File: src/rtl/atm_auth_requester.sv
// atm_auth_requester: terminal-side card/PIN collector and authentication requester.
// Optional verdict timeout enabled by defining AUTH_TIMEOUT_EN.
`timescale 1ns/1ps
module atm_auth_requester #(
  parameter int unsigned CARD_W      = 10,
  parameter int unsigned PIN_W       = 11,
  parameter int unsigned MAX_TRIES   = 3,
  parameter int unsigned TRY_W       = 2,
  parameter int unsigned TIMEOUT_CYC = 1000
) (
  input  logic              clk,
  input  logic              rst,
  input  logic              card_in,
  input  logic              key_valid,
  input  logic [3:0]        key_code,
  output logic              auth_req,
  output logic [CARD_W-1:0] auth_card_no,
  output logic [PIN_W-1:0]  auth_pin,
  input  logic              auth_resp_valid,
  input  logic              auth_ok,
  output logic              session_ok,
  output logic              locked,
  output logic              err,
  output logic [1:0]        err_code,
  output logic [TRY_W-1:0]  fail_cnt
);

  localparam int unsigned CNT_W   = 4;
  localparam int unsigned CARD_XW = CARD_W + 4;
  localparam int unsigned PIN_XW  = PIN_W + 4;

  localparam logic [3:0] KEY_ENTER  = 4'hA;
  localparam logic [3:0] KEY_CLEAR  = 4'hB;
  localparam logic [3:0] KEY_CANCEL = 4'hC;

  localparam logic [1:0] ERR_AUTH_FAIL = 2'd0;
  localparam logic [1:0] ERR_OVERFLOW  = 2'd1;
  localparam logic [1:0] ERR_EMPTY     = 2'd2;
`ifdef AUTH_TIMEOUT_EN
  localparam logic [1:0] ERR_TIMEOUT   = 2'd3;
  localparam int unsigned TMR_W = $clog2(TIMEOUT_CYC + 1);
  logic [TMR_W-1:0] tmr_q;
`endif

  typedef enum logic [2:0] {
    S_IDLE, S_CARD, S_PIN, S_REQ, S_GRANTED, S_LOCKED
  } state_t;

  state_t            state_q;
  logic              armed_q;
  logic [CARD_W-1:0] card_q;
  logic [PIN_W-1:0]  pin_q;
  logic [CNT_W-1:0]  cnt_q;
  logic              ovf_q;

  logic [CARD_XW-1:0] card_nxt_c;
  logic [PIN_XW-1:0]  pin_nxt_c;
  logic               acc_ovf_c;
  logic               key_digit_c, key_clear_c, key_enter_c, key_cancel_c;
  logic [TRY_W-1:0]   fail_inc_c;
  logic               lock_c;

  // Key decode, widened digit accumulation and failure-count arithmetic
  always_comb begin
    key_digit_c  = key_valid && (key_code <= 4'd9);
    key_clear_c  = key_valid && (key_code == KEY_CLEAR);
    key_enter_c  = key_valid && (key_code == KEY_ENTER);
    key_cancel_c = key_valid && (key_code == KEY_CANCEL);
    card_nxt_c   = CARD_XW'(card_q) * CARD_XW'(10) + CARD_XW'(key_code);
    pin_nxt_c    = PIN_XW'(pin_q) * PIN_XW'(10) + PIN_XW'(key_code);
    acc_ovf_c    = (state_q == S_CARD) ? (|card_nxt_c[CARD_XW-1:CARD_W])
                                       : (|pin_nxt_c[PIN_XW-1:PIN_W]);
    fail_inc_c   = (32'(fail_cnt) >= MAX_TRIES) ? fail_cnt : fail_cnt + TRY_W'(1);
    lock_c       = (32'(fail_cnt) + 32'd1) >= MAX_TRIES;
  end

  assign auth_card_no = card_q;
  assign auth_pin     = pin_q;

  // Session FSM with registered outputs and field accumulators
  always_ff @(posedge clk) begin
    if (rst) begin
      state_q    <= S_IDLE;
      armed_q    <= 1'b1;
      card_q     <= '0;
      pin_q      <= '0;
      cnt_q      <= '0;
      ovf_q      <= 1'b0;
      auth_req   <= 1'b0;
      session_ok <= 1'b0;
      locked     <= 1'b0;
      err        <= 1'b0;
      err_code   <= '0;
      fail_cnt   <= '0;
`ifdef AUTH_TIMEOUT_EN
      tmr_q      <= '0;
`endif
    end else begin
      err <= 1'b0;
      unique case (state_q)
        S_IDLE: begin
          if (!card_in)     armed_q <= 1'b1;
          else if (armed_q) state_q <= S_CARD;
        end
        S_CARD, S_PIN: begin
          if (!card_in || key_cancel_c) begin
            state_q <= S_IDLE;
            armed_q <= ~card_in;
            card_q  <= '0;
            pin_q   <= '0;
            cnt_q   <= '0;
            ovf_q   <= 1'b0;
          end else if (key_digit_c) begin
            if (acc_ovf_c) begin
              ovf_q <= 1'b1;
            end else begin
              if (state_q == S_CARD) card_q <= card_nxt_c[CARD_W-1:0];
              else                   pin_q  <= pin_nxt_c[PIN_W-1:0];
              if (cnt_q != '1) cnt_q <= cnt_q + CNT_W'(1);
            end
          end else if (key_clear_c || (key_enter_c && ovf_q && (cnt_q != '0))) begin
            if (state_q == S_CARD) card_q <= '0;
            else                   pin_q  <= '0;
            cnt_q <= '0;
            ovf_q <= 1'b0;
            if (key_enter_c) begin
              err      <= 1'b1;
              err_code <= ERR_OVERFLOW;
            end
          end else if (key_enter_c) begin
            if (cnt_q == '0) begin
              err      <= 1'b1;
              err_code <= ERR_EMPTY;
            end else begin
              cnt_q <= '0;
              ovf_q <= 1'b0;
              if (state_q == S_CARD) begin
                state_q <= S_PIN;
              end else begin
                state_q  <= S_REQ;
                auth_req <= 1'b1;
`ifdef AUTH_TIMEOUT_EN
                tmr_q    <= '0;
`endif
              end
            end
          end
        end
        S_REQ: begin
          if (!card_in) begin
            state_q  <= S_IDLE;
            armed_q  <= 1'b1;
            auth_req <= 1'b0;
            card_q   <= '0;
            pin_q    <= '0;
            cnt_q    <= '0;
            ovf_q    <= 1'b0;
          end else if (auth_resp_valid) begin
            auth_req <= 1'b0;
            if (auth_ok) begin
              state_q    <= S_GRANTED;
              session_ok <= 1'b1;
              fail_cnt   <= '0;
            end else begin
              err      <= 1'b1;
              err_code <= ERR_AUTH_FAIL;
              fail_cnt <= fail_inc_c;
              if (lock_c) begin
                state_q <= S_LOCKED;
                locked  <= 1'b1;
              end else begin
                state_q <= S_PIN;
                pin_q   <= '0;
                cnt_q   <= '0;
                ovf_q   <= 1'b0;
              end
            end
          end
`ifdef AUTH_TIMEOUT_EN
          else if (tmr_q == TMR_W'(TIMEOUT_CYC - 1)) begin
            err      <= 1'b1;
            err_code <= ERR_TIMEOUT;
            auth_req <= 1'b0;
            state_q  <= S_PIN;
            pin_q    <= '0;
            cnt_q    <= '0;
            ovf_q    <= 1'b0;
          end else begin
            tmr_q <= tmr_q + TMR_W'(1);
          end
`endif
        end
        S_GRANTED: begin
          if (!card_in || key_cancel_c) begin
            state_q    <= S_IDLE;
            armed_q    <= ~card_in;
            session_ok <= 1'b0;
            card_q     <= '0;
            pin_q      <= '0;
            cnt_q      <= '0;
            ovf_q      <= 1'b0;
          end
        end
        S_LOCKED: begin
          state_q <= S_LOCKED;
        end
        default: state_q <= S_IDLE;
      endcase
    end
  end

endmodule

File: config.mk
export PLATFORM = ihp-sg13g2
export DESIGN_NAME = atm_auth_requester
export DESIGN_NICKNAME = d
export VERILOG_FILES = /design/src/rtl/atm_auth_requester.sv
export SDC_FILE = /design/constraint.sdc
export NUM_CORES = 1
export LEC_CHECK = 0
export BUFFER_PORTS_ARGS = -buffer_cell sg13g2_buf_4
export CORE_ASPECT_RATIO = 0.7
export CORE_MARGIN = 30
export CORE_UTILIZATION = 35
export DETAILED_ROUTE_END_ITERATION = 10
export PLACE_DENSITY = 0.56
export SETUP_SLACK_MARGIN = 0.2
export SKIP_CTS_REPAIR_TIMING = 1
export SKIP_LAST_GASP = 1
export SLEW_MARGIN = 20
export SYNTH_ARGS = -nofsm -noshare
export SYNTH_HDL_FRONTEND = slang
export SYNTH_SLANG_ARGS = --single-unit
File: constraint.sdc
create_clock -name clk -period 6.55 [get_ports clk]
set_input_delay 0.655 -clock clk [delete_from_list [all_inputs] [get_ports clk]]
set_output_delay 0.655 -clock clk [all_outputs]
set_load 0.03 [all_outputs]
## Word-level counts from Yosys, hierarchy flattened

Index checks and enable logic that the tools add are counted.

| cells by class | value |
|---|---|
| $add $sub $neg | 5 |
| $mul | 2 |
| magnitude comparators | 3 |
| eq/ne operators | 42 |
| muxes and demuxes | 99 |
| bitwise operators | 2 |
| reductions and logical operators | 32 |

Operators by type and width:

| kind | number |
|---|---|
| two-way mux 11 bit | 11 |
| two-way mux 10 bit | 8 |
| two-way mux 4 bit | 12 |
| AND reduction 8 bit | 5 |
| two-way mux 3 bit | 12 |
| two-way mux 1 bit | 35 |
| one-hot mux 11 bit (3 select lines) | 1 |
| != test 2 bit (second input constant) | 16 |
| != test 3 bit (second input constant) | 10 |
| one-hot mux 10 bit (3 select lines) | 1 |
| two-way mux 2 bit | 11 |
| != test 4 bit (second input constant) | 5 |
| adder 15 x 4 -> 15 bit | 1 |
| one-hot mux 3 bit (5 select lines) | 1 |
| adder 14 x 4 -> 14 bit | 1 |
| multiplier 11 x 3 -> 14 bit (second input constant) | 1 |
| multiplier 10 x 3 -> 13 bit (second input constant) | 1 |
| equality test 4 bit (second input constant) | 3 |
| one-hot mux 4 bit (3 select lines) | 1 |
| != test 5 bit (second input constant) | 2 |
| AND reduction 5 bit | 2 |
| AND reduction 9 bit | 1 |
| one-hot mux 1 bit (2 select lines) | 4 |
| OR reduction 4 bit | 2 |
| 26 further kinds | 38 |

| storage, ports and cells | value |
|---|---|
| register bits | 38 |
| bits of input ports | 10 |
| output and inout port bits | 29 |
| logic and storage cells | 197 |

## Depth between registers and ports, before layout

Gate-level depths: netlist of the first run.

| logic depth | value |
|---|---|
| depth after elaboration | 9 |
| gate-level depth with buffers | 15 |
| gate-level depth less buffers | 10 |

## Worst setup path after synthesis of the first run

OpenSTA, ideal clock, no wires.

| timing path | value |
|---|---|
| path type | input-to-reg |
| from | input key_code[1] |
| to | register card_q[0] (netlist: auth_card_no[0]) |
| setup time | 122 ps |
| data arrival time | 2,241 ps |
| required time | 6,428 ps |
| setup slack | 4,187 ps |
| stages | 14 |
| buffers on the path | 5 |
| cells stage by stage | buf_1 nand2_1 a21oi_1 a221oi_1 buf_1 or3_1 buf_1 a221oi_1 a221oi_1 or3_1 buf_8 nand3_1 buf_2 mux2_1 |

| on the way | value |
|---|---|
| cells in the longest elaborated chain, start to end | 7 |
| elaborated cells between the ends (all ways) | 25 |
| those cells by class | 2 x add/sub; 1 x order compare; 7 x eq/ne; 4 x mux; 11 x reduce/logical |

RTL lines:

| item | line | source |
|---|---|---|
| start, declared | 15 | `input logic [3:0] key_code,` |
| parallel branches: the longest is 7 deep, another holds adder 15 x 4 -> 15 bit | n/a |  |
| end signal, assigned | 117 | `if (state_q == S_CARD) card_q <= card_nxt_c[CARD_W-1:0];` |
| end, declared | 51 | `logic [CARD_W-1:0] card_q;` |

Parallel ways; which one is timed is not known.
A chain may end at the register's enable or synchronous reset.

## Worst setup path after layout of the first run

| timing path | value |
|---|---|
| from | register pin_q[2] (netlist: auth_pin[2]) |
| to | register card_q[3] (netlist: auth_card_no[3]) |

| on the way | value |
|---|---|
| cells in the longest elaborated chain, start to end | 6 |

RTL lines:

| item | line | source |
|---|---|---|
| start, declared | 52 | `logic [PIN_W-1:0] pin_q;` |
| start signal, assigned | 118 | `else pin_q <= pin_nxt_c[PIN_W-1:0];` |
| multiplier 11 x 3 -> 14 bit | 70 | `pin_nxt_c = PIN_XW'(pin_q) * PIN_XW'(10) + PIN_XW'(key_code);` |
| adder 15 x 4 -> 15 bit | 70 |  |
| OR reduction 4 bit | 72 | `: (\|pin_nxt_c[PIN_XW-1:PIN_W]);` |
| two-way mux 1 bit | 71 | `acc_ovf_c = (state_q == S_CARD) ? (\|card_nxt_c[CARD_XW-1:CARD_W])` |
| != test 4 bit (no source line) | n/a |  |
| AND reduction 6 bit (no source line) | n/a |  |

No other way between the ends.

==> flow_metrics.tcl, run 1 <==
set metrics [dict create \
    totalWireLength_um 19600 \
    drv_fanout 0 \
    die_area_um2 46400 \
    hp-class "register to register" \
    hold_viol 0 \
    startpoint_type "register" \
    dp_hpwl_um 16100 \
    holdPathStages 2 \
    peakVddDrop_uv 1470 \
    final_common_cell "nor2_1" \
    nWellTaps 0 \
    diodes 0 \
    nets 790 \
    rr_worst_depth 12 \
    cts_tree "built" \
    ff_latch_area_um2 1860 \
    htreeDepth 3 \
    die_h_um 189 \
    synth_cell_type_count 34 \
    fin_skew_ps 3.67 \
    worstPathMaxFanout 8 \
    io_buffers 38 \
    syn_inst 694 \
    antenna_found_initial 0 \
    max_slew_margin 0.843 \
    synth_area_um2 8380 \
    ys_seq_elements 38 \
    crit_start "auth_pin[2]" \
    p_int_mw 0.537 \
    critical_path_class "register to register" \
    multiInputGateArea_um2 5670 \
    overflow 0 \
    finalCritPeriodShare 0.437 \
    die-width_um 245 \
    grt_pass1_wl_um 30900 \
    wl_metal2_um 8980 \
    drtPass1Iterations 4 \
    clkLatencyLatePin_ps 170 \
    grtUsageTotal 0.0551 \
    drc 0 \
    drtAntennaViolNets 0 \
    worst_slew_pin_slew_ps 395 \
    area_growth_syn_to_layout_pct 10.5 \
    crit_path_end_kind "register" \
    cts-root-buf "buf_8" \
    p_clk_frac 0.224 \
    ys_warn_count 1 \
    wl_metal4_um 465 \
    finalSetupTns_ps 0 \
    r2r-end "auth_card_no[3]" \
    final_max_slew_viol_count 0 \
    cts_buffers 9 \
    whs_endpoint "locked" \
    avgSynthCellArea_um2 12.1 \
    hold_ws_ps 302 \
    wl_per_cell_um 25.1 \
    report.final.setup_viol 0 \
    dpl_cell_area_um2 9040 \
    dr_wl_metal3_um 10100 \
    cts.sinks 38 \
    p_leak_nw 935 \
    avgViaCountPerCell 6.23 \
    power.share.sequential 0.457 \
    mostFrequentLayoutCells "nor2_1 (77), buf_1 (72), o21ai_1 (66)" \
    start_util 0.354 \
    cts_buffer_depth 2 \
    layout-drive-gt1-share 0.0654 \
    vias 4856 \
    rows 34 \
    place.gp.congestion 0.499 \
    p_sw_mw 0.202 \
    status "completed" \
    synth_flop_cell "dfrbpq_1" \
    period_minus_slack_ps 2860 \
    ys_seq_area_frac 0.222 \
    fill_cells 1553 \
    switching_share 0.273 \
    grt_max_degree 9 \
    core_um2 23700 \
    drtIter0Drc 266 \
    r2r-start "auth_pin[2]" \
    io_pins 39 \
    rrSetupSlack_ps 3690 \
    maxCapViolations 0 \
    cp.arrival_ps 2920 \
    combPwrFrac 0.319 \
    hold_start "locked" \
    rsz0062_at_grt "false" \
    final_design_area_no_fill_um2 9270 \
    grt_pass1_vias 4967 \
    crit_required_ps 6610 \
    clkTransAtPathRegs_ps 30 \
    fmax_mhz 350 \
    power_per_cell_area_nw_per_um2 79.9 \
]
==> worst max path at each step <==
stage,endpoint,slack (ps),cells after the start
after floorplan,auth_card_no[0],4190,14
after global placement,auth_pin[5],3670,12
after detailed placement,auth_pin[10],3580,12
after CTS,auth_pin[10],3650,12
after global routing,auth_pin[10],3410,13
final,auth_card_no[3],3690,12
==> Yosys cell counts (17+ instances only) <==
library cell	count	area (µm²)
a21o_1	19	241
a21oi_1	50	454
and2_1	21	191
buf_1	47	341
dfrbpq_1	38	1860
inv_1	29	158
mux2_1	27	490
nand2_1	48	348
nand2b_1	17	154
nand3_1	25	227
nor2_1	77	559
nor2b_1	28	254
nor3_1	32	290
o21ai_1	66	599
xnor2_1	36	523
==> worst max-delay path, cell delays in order, from the launching register on <==
cell	delay, ps
dfrbpq_1	250
buf_1	190
and2_2	160
nand3_1	90
a221oi_1	290
xor2_1	260
mux2_1	230
a221oi_1	240
a221oi_1	190
or3_1	250
nand3_1	120
buf_1	260
mux2_1	210
==> final cells by class <==
class,count,area share
Multi-Input combinational cell,553,0.612
Inverter,30,0.0178
Timing Repair Buffer,110,0.116
Tie cell,38,0.0298
Clock buffer,9,0.0229
Sequential cell,38,0.201
Clock inverter,2,0.00117
==> per-layer routing <==
layer,vias to the layer above,GRT usage,share of wire
Metal1,2540,-,-
Metal2,2222,0.115,0.46
Metal3,94,0.105,0.52
Metal4,0,0.000559,0.024
Metal5,-,0,0
==> state kept, by name, indices dropped and copies added (netlist names) <==
register / count
armed_q: 1
auth_card_no: 10
auth_pin: 11
auth_req: 1
cnt_q: 4
err: 1
err_code: 2
fail_cnt: 2
locked: 1
ovf_q: 1
session_ok: 1
state_q: 3
==> kinds of logic after synthesis <==
group / count (synthesis) / share of synthesized area
other: 1 / 0.000866
AND/OR/NAND/NOR: 307 / 0.325
flip-flops: 38 / 0.222
multiplexers: 27 / 0.0584
AO/OA/AOI/OAI: 168 / 0.204
XOR/XNOR: 51 / 0.0883
buffers and inverters: 102 / 0.101
==> power groups by stage <==
stage / logic (mW) / registers [mW] / clock network (mW)
after floorplan: 0.194 / 0.340 / 0
after global placement: 0.234 / 0.341 / 0
after detailed placement: 0.236 / 0.341 / 0
after CTS: 0.237 / 0.339 / 0.169
after global routing: 0.261 / 0.339 / 0.180
final: 0.236 / 0.339 / 0.166
==> through the flow <==
| step | total power, mW | worst slack [ps] | instances | util |
|---|---|---|---|---|
| final | 0.740 | 3690 | 780 | 0.391 |
| after global routing | 0.780 | 3410 | 780 | 0.391 |
| after CTS | 0.745 | 3650 | 780 | 0.391 |
| after detailed placement | 0.578 | 3580 | 769 | 0.382 |
| after global placement | 0.576 | 3670 | 769 | 0.382 |
| after floorplan | 0.534 | 4190 | 731 | - |
No activity file was read; power rests on OpenSTA's default activity.
==> run 2: changes to the inputs <==
--- a/config.mk
+++ b/config.mk
@@ -5,6 +5,7 @@
 export SDC_FILE = /design/constraint.sdc
 export NUM_CORES = 1
 export LEC_CHECK = 0
+export ABC_AREA = 1
 export BUFFER_PORTS_ARGS = -buffer_cell sg13g2_buf_4
 export CORE_ASPECT_RATIO = 0.7
 export CORE_MARGIN = 30
==> constraint.sdc (replaced) <==
create_clock -name clk -period 2.7 [get_ports clk]
set_input_delay 0.27 -clock clk [delete_from_list [all_inputs] [get_ports clk]]
set_output_delay 0.27 -clock clk [all_outputs]
set_load 0.03 [all_outputs]
==> run 2 against run 1 <==
- non-clock buffer count is 47 lower
- synthesized area fell by 22%
- wire length decreased by 33%
- count of clock-buffer cells in the layout unchanged
- sequential cell count is the same
- power rose to 4.8 times the previous value
- global-route usage decreased by 0.89 points
- final cell count fell by 15%
- critical path type unchanged
- hold slack worse by 48 ps
==> flow_metrics.tcl, run 2 <==
set metrics [dict create \
    grt_max_degree 9 \
    die_area_um2 39000 \
    largest_reg_flops 11 \
    clkTransAtPathRegs_ps 30 \
    hold_ws_ps 254 \
    p_int_mw 2.12 \
    cts-root-buf "buf_8" \
    die_h_um 175 \
    critPathTopFamily "simple AND/OR/NAND/NOR gates" \
    grt_pass1_vias 3713 \
    layout-drive-gt1-share 0.119 \
    worstPathMaxFanout 8 \
    status "completed" \
    vias 3594 \
    io_pins 39 \
    io_buffers 38 \
    mostFrequentLayoutCells "nand2_1 (135), inv_1 (81), nor2_1 (45)" \
    fmax_mhz 454 \
    ys_seq_elements 38 \
    dp_hpwl_um 10900 \
    die-width_um 224 \
    drc 0 \
    combPwrFrac 0.557 \
    cts_buffer_depth 2 \
    antenna_found_initial 0 \
    grtUsageTotal 0.0462 \
    p_sw_mw 1.43 \
    report.final.setup_viol 0 \
    ys_warn_count 1 \
    worst-path-buf-inv 2 \
    area_growth_syn_to_layout_pct 15.1 \
    synth_cell_type_count 29 \
    hold_viol 0 \
    hp-class "input pin to register" \
    final_common_cell "nand2_1" \
    drtPass1Iterations 4 \
    grt_pass1_wl_um 21500 \
    avgViaCountPerCell 5.42 \
    critPathSlowestCell "dfrbpq_1" \
    synth.area.top_cells "dfrbpq_1 (28%), nand2_1 (15%), xnor2_1 (6.9%)" \
    finalSetupTns_ps 0 \
    cp.arrival_ps 2270 \
    wl_per_cell_um 19.9 \
    rsz0062_at_grt "false" \
    synth_area_um2 6560 \
    finalCritPeriodShare 0.815 \
    synth.most_common_cell "nand2_1" \
    period_minus_slack_ps 2200 \
    path_cells "xnor2_1, xnor2_1, nor2_2, nand3_1, nand2_2, nand3_1, nand2_2, nand2_2, nand2_1, nand2_1, nand2_1, nand3_1, nand3_1, buf_2, buf_1, nand4_1, nand2_1, nor2b_1" \
    totalWireLength_um 13200 \
    maxCapViolations 0 \
    power_per_cell_area_nw_per_um2 469 \
    clkLatencyLatePin_ps 180 \
    startpoint_type "register" \
    place.gp.congestion 0.488 \
    drv_fanout 0 \
    cts_buffers 9 \
    peakVddDrop_uv 23200 \
    synth.largest_area_cell "dfrbpq_1" \
    cts.sinks 38 \
    synth_commonest_cells "nand2_1 (136), inv_1 (79), nor2_1 (45)" \
    critical_path_class "register to register" \
    p_clk_frac 0.115 \
    crit_path_end_kind "register" \
    nWellTaps 0 \
    overflow 0 \
    synth_flop_cell "dfrbpq_1" \
    htreeDepth 3 \
    ys_seq_area_frac 0.284 \
    core_um2 18500 \
    crit_required_ps 2770 \
    yosys.area.top_type_share 0.284 \
    drtIter0Drc 146 \
    drtAntennaViolNets 0 \
    final_max_slew_viol_count 0 \
    switching_share 0.402 \
    diodes 0 \
    start_util 0.355 \
    fill_cells 1257 \
    cts_tree "built" \
    rows 30 \
    max_slew_margin 0.816 \
    syn_inst 574 \
    p_leak_nw 705 \
    fin_skew_ps 6.71 \
    critPathMaxStageDelay_ps 260 \
    nets 673 \
    power.share.sequential 0.328 \
    avgSynthCellArea_um2 11.4 \
    worst_slew_pin_slew_ps 462 \
]
==> run 2: cell count changes in the layout (fill, tap and decap cells not counted), sizes merged, moves of 20 or more <==
| cell | before | now |
|---|---|---|
| a21oi | 51 | 30 |
| and2 | 22 | 2 |
| buf | 119 | 72 |
| inv | 32 | 81 |
| mux2 | 27 | 0 |
| nand2 | 48 | 151 |
| nor2 | 77 | 51 |
| o21ai | 66 | 17 |
==> run 2: cell type report <==
class	instances	area, µm²	share of cell area
Timing Repair Buffer	63	744	0.0985
Inverter	79	430	0.0569
Multi-Input combinational cell	434	4020	0.532
Clock inverter	2	10.9	0.00144
Tie cell	38	276	0.0365
Clock buffer	9	212	0.0281
Sequential cell	38	1860	0.247
==> run 2: cells by family after synthesis <==
group                  after synthesis  synth area share
AO/OA/AOI/OAI                       55            0.0807
XOR/XNOR                            46             0.102
buffers and inverters              101             0.103
flip-flops                          38             0.284
other                                1           0.00111
AND/OR/NAND/NOR                    333             0.429
==> run 2: power by group through the flow <==
stage | Clock [mW] | Sequential, mW | Combinational, mW
after global routing | 0.451 | 1.19 | 2.22
after global placement | 0 | 1.17 | 1.95
after detailed placement | 0 | 1.17 | 1.95
final | 0.409 | 1.16 | 1.98
after floorplan | 0 | 1.23 | 1.47
after CTS | 0.428 | 1.17 | 1.96
==> run 2: metrics by stage <==
step           utilization  worst slack [ps]  total power, mW  cells  instance area [µm²]
3_3_place_gp         0.393               432             3.12    646                 7270
2_1_floorplan            -               763             2.70    611                 6830
3_5_place_dp         0.393               345             3.13    646                 7270
6_report             0.408               500             3.55    663                 7560
4_1_cts              0.405               314             3.56    657                 7500
5_1_grt              0.408               216             3.86    663                 7560
==> run 2: final timing paths <==
kind         cells past startpoint         endpoint  slack (ps)            start
max                             18  auth_card_no[8]         500  auth_card_no[7]
min                              2      fail_cnt[0]         250              rst
max reg2reg                     18  auth_card_no[8]         500  auth_card_no[7]
min reg2reg                      2       session_ok         290       session_ok
==> run 2: routing by layer <==
metal | global-route usage | up-vias | routed length, µm
Metal5 | 0 | - | 35
Metal4 | 0 | 4 | 326
Metal3 | 0.0826 | 40 | 6390
Metal2 | 0.104 | 1556 | 6420
Metal1 | - | 1994 | -
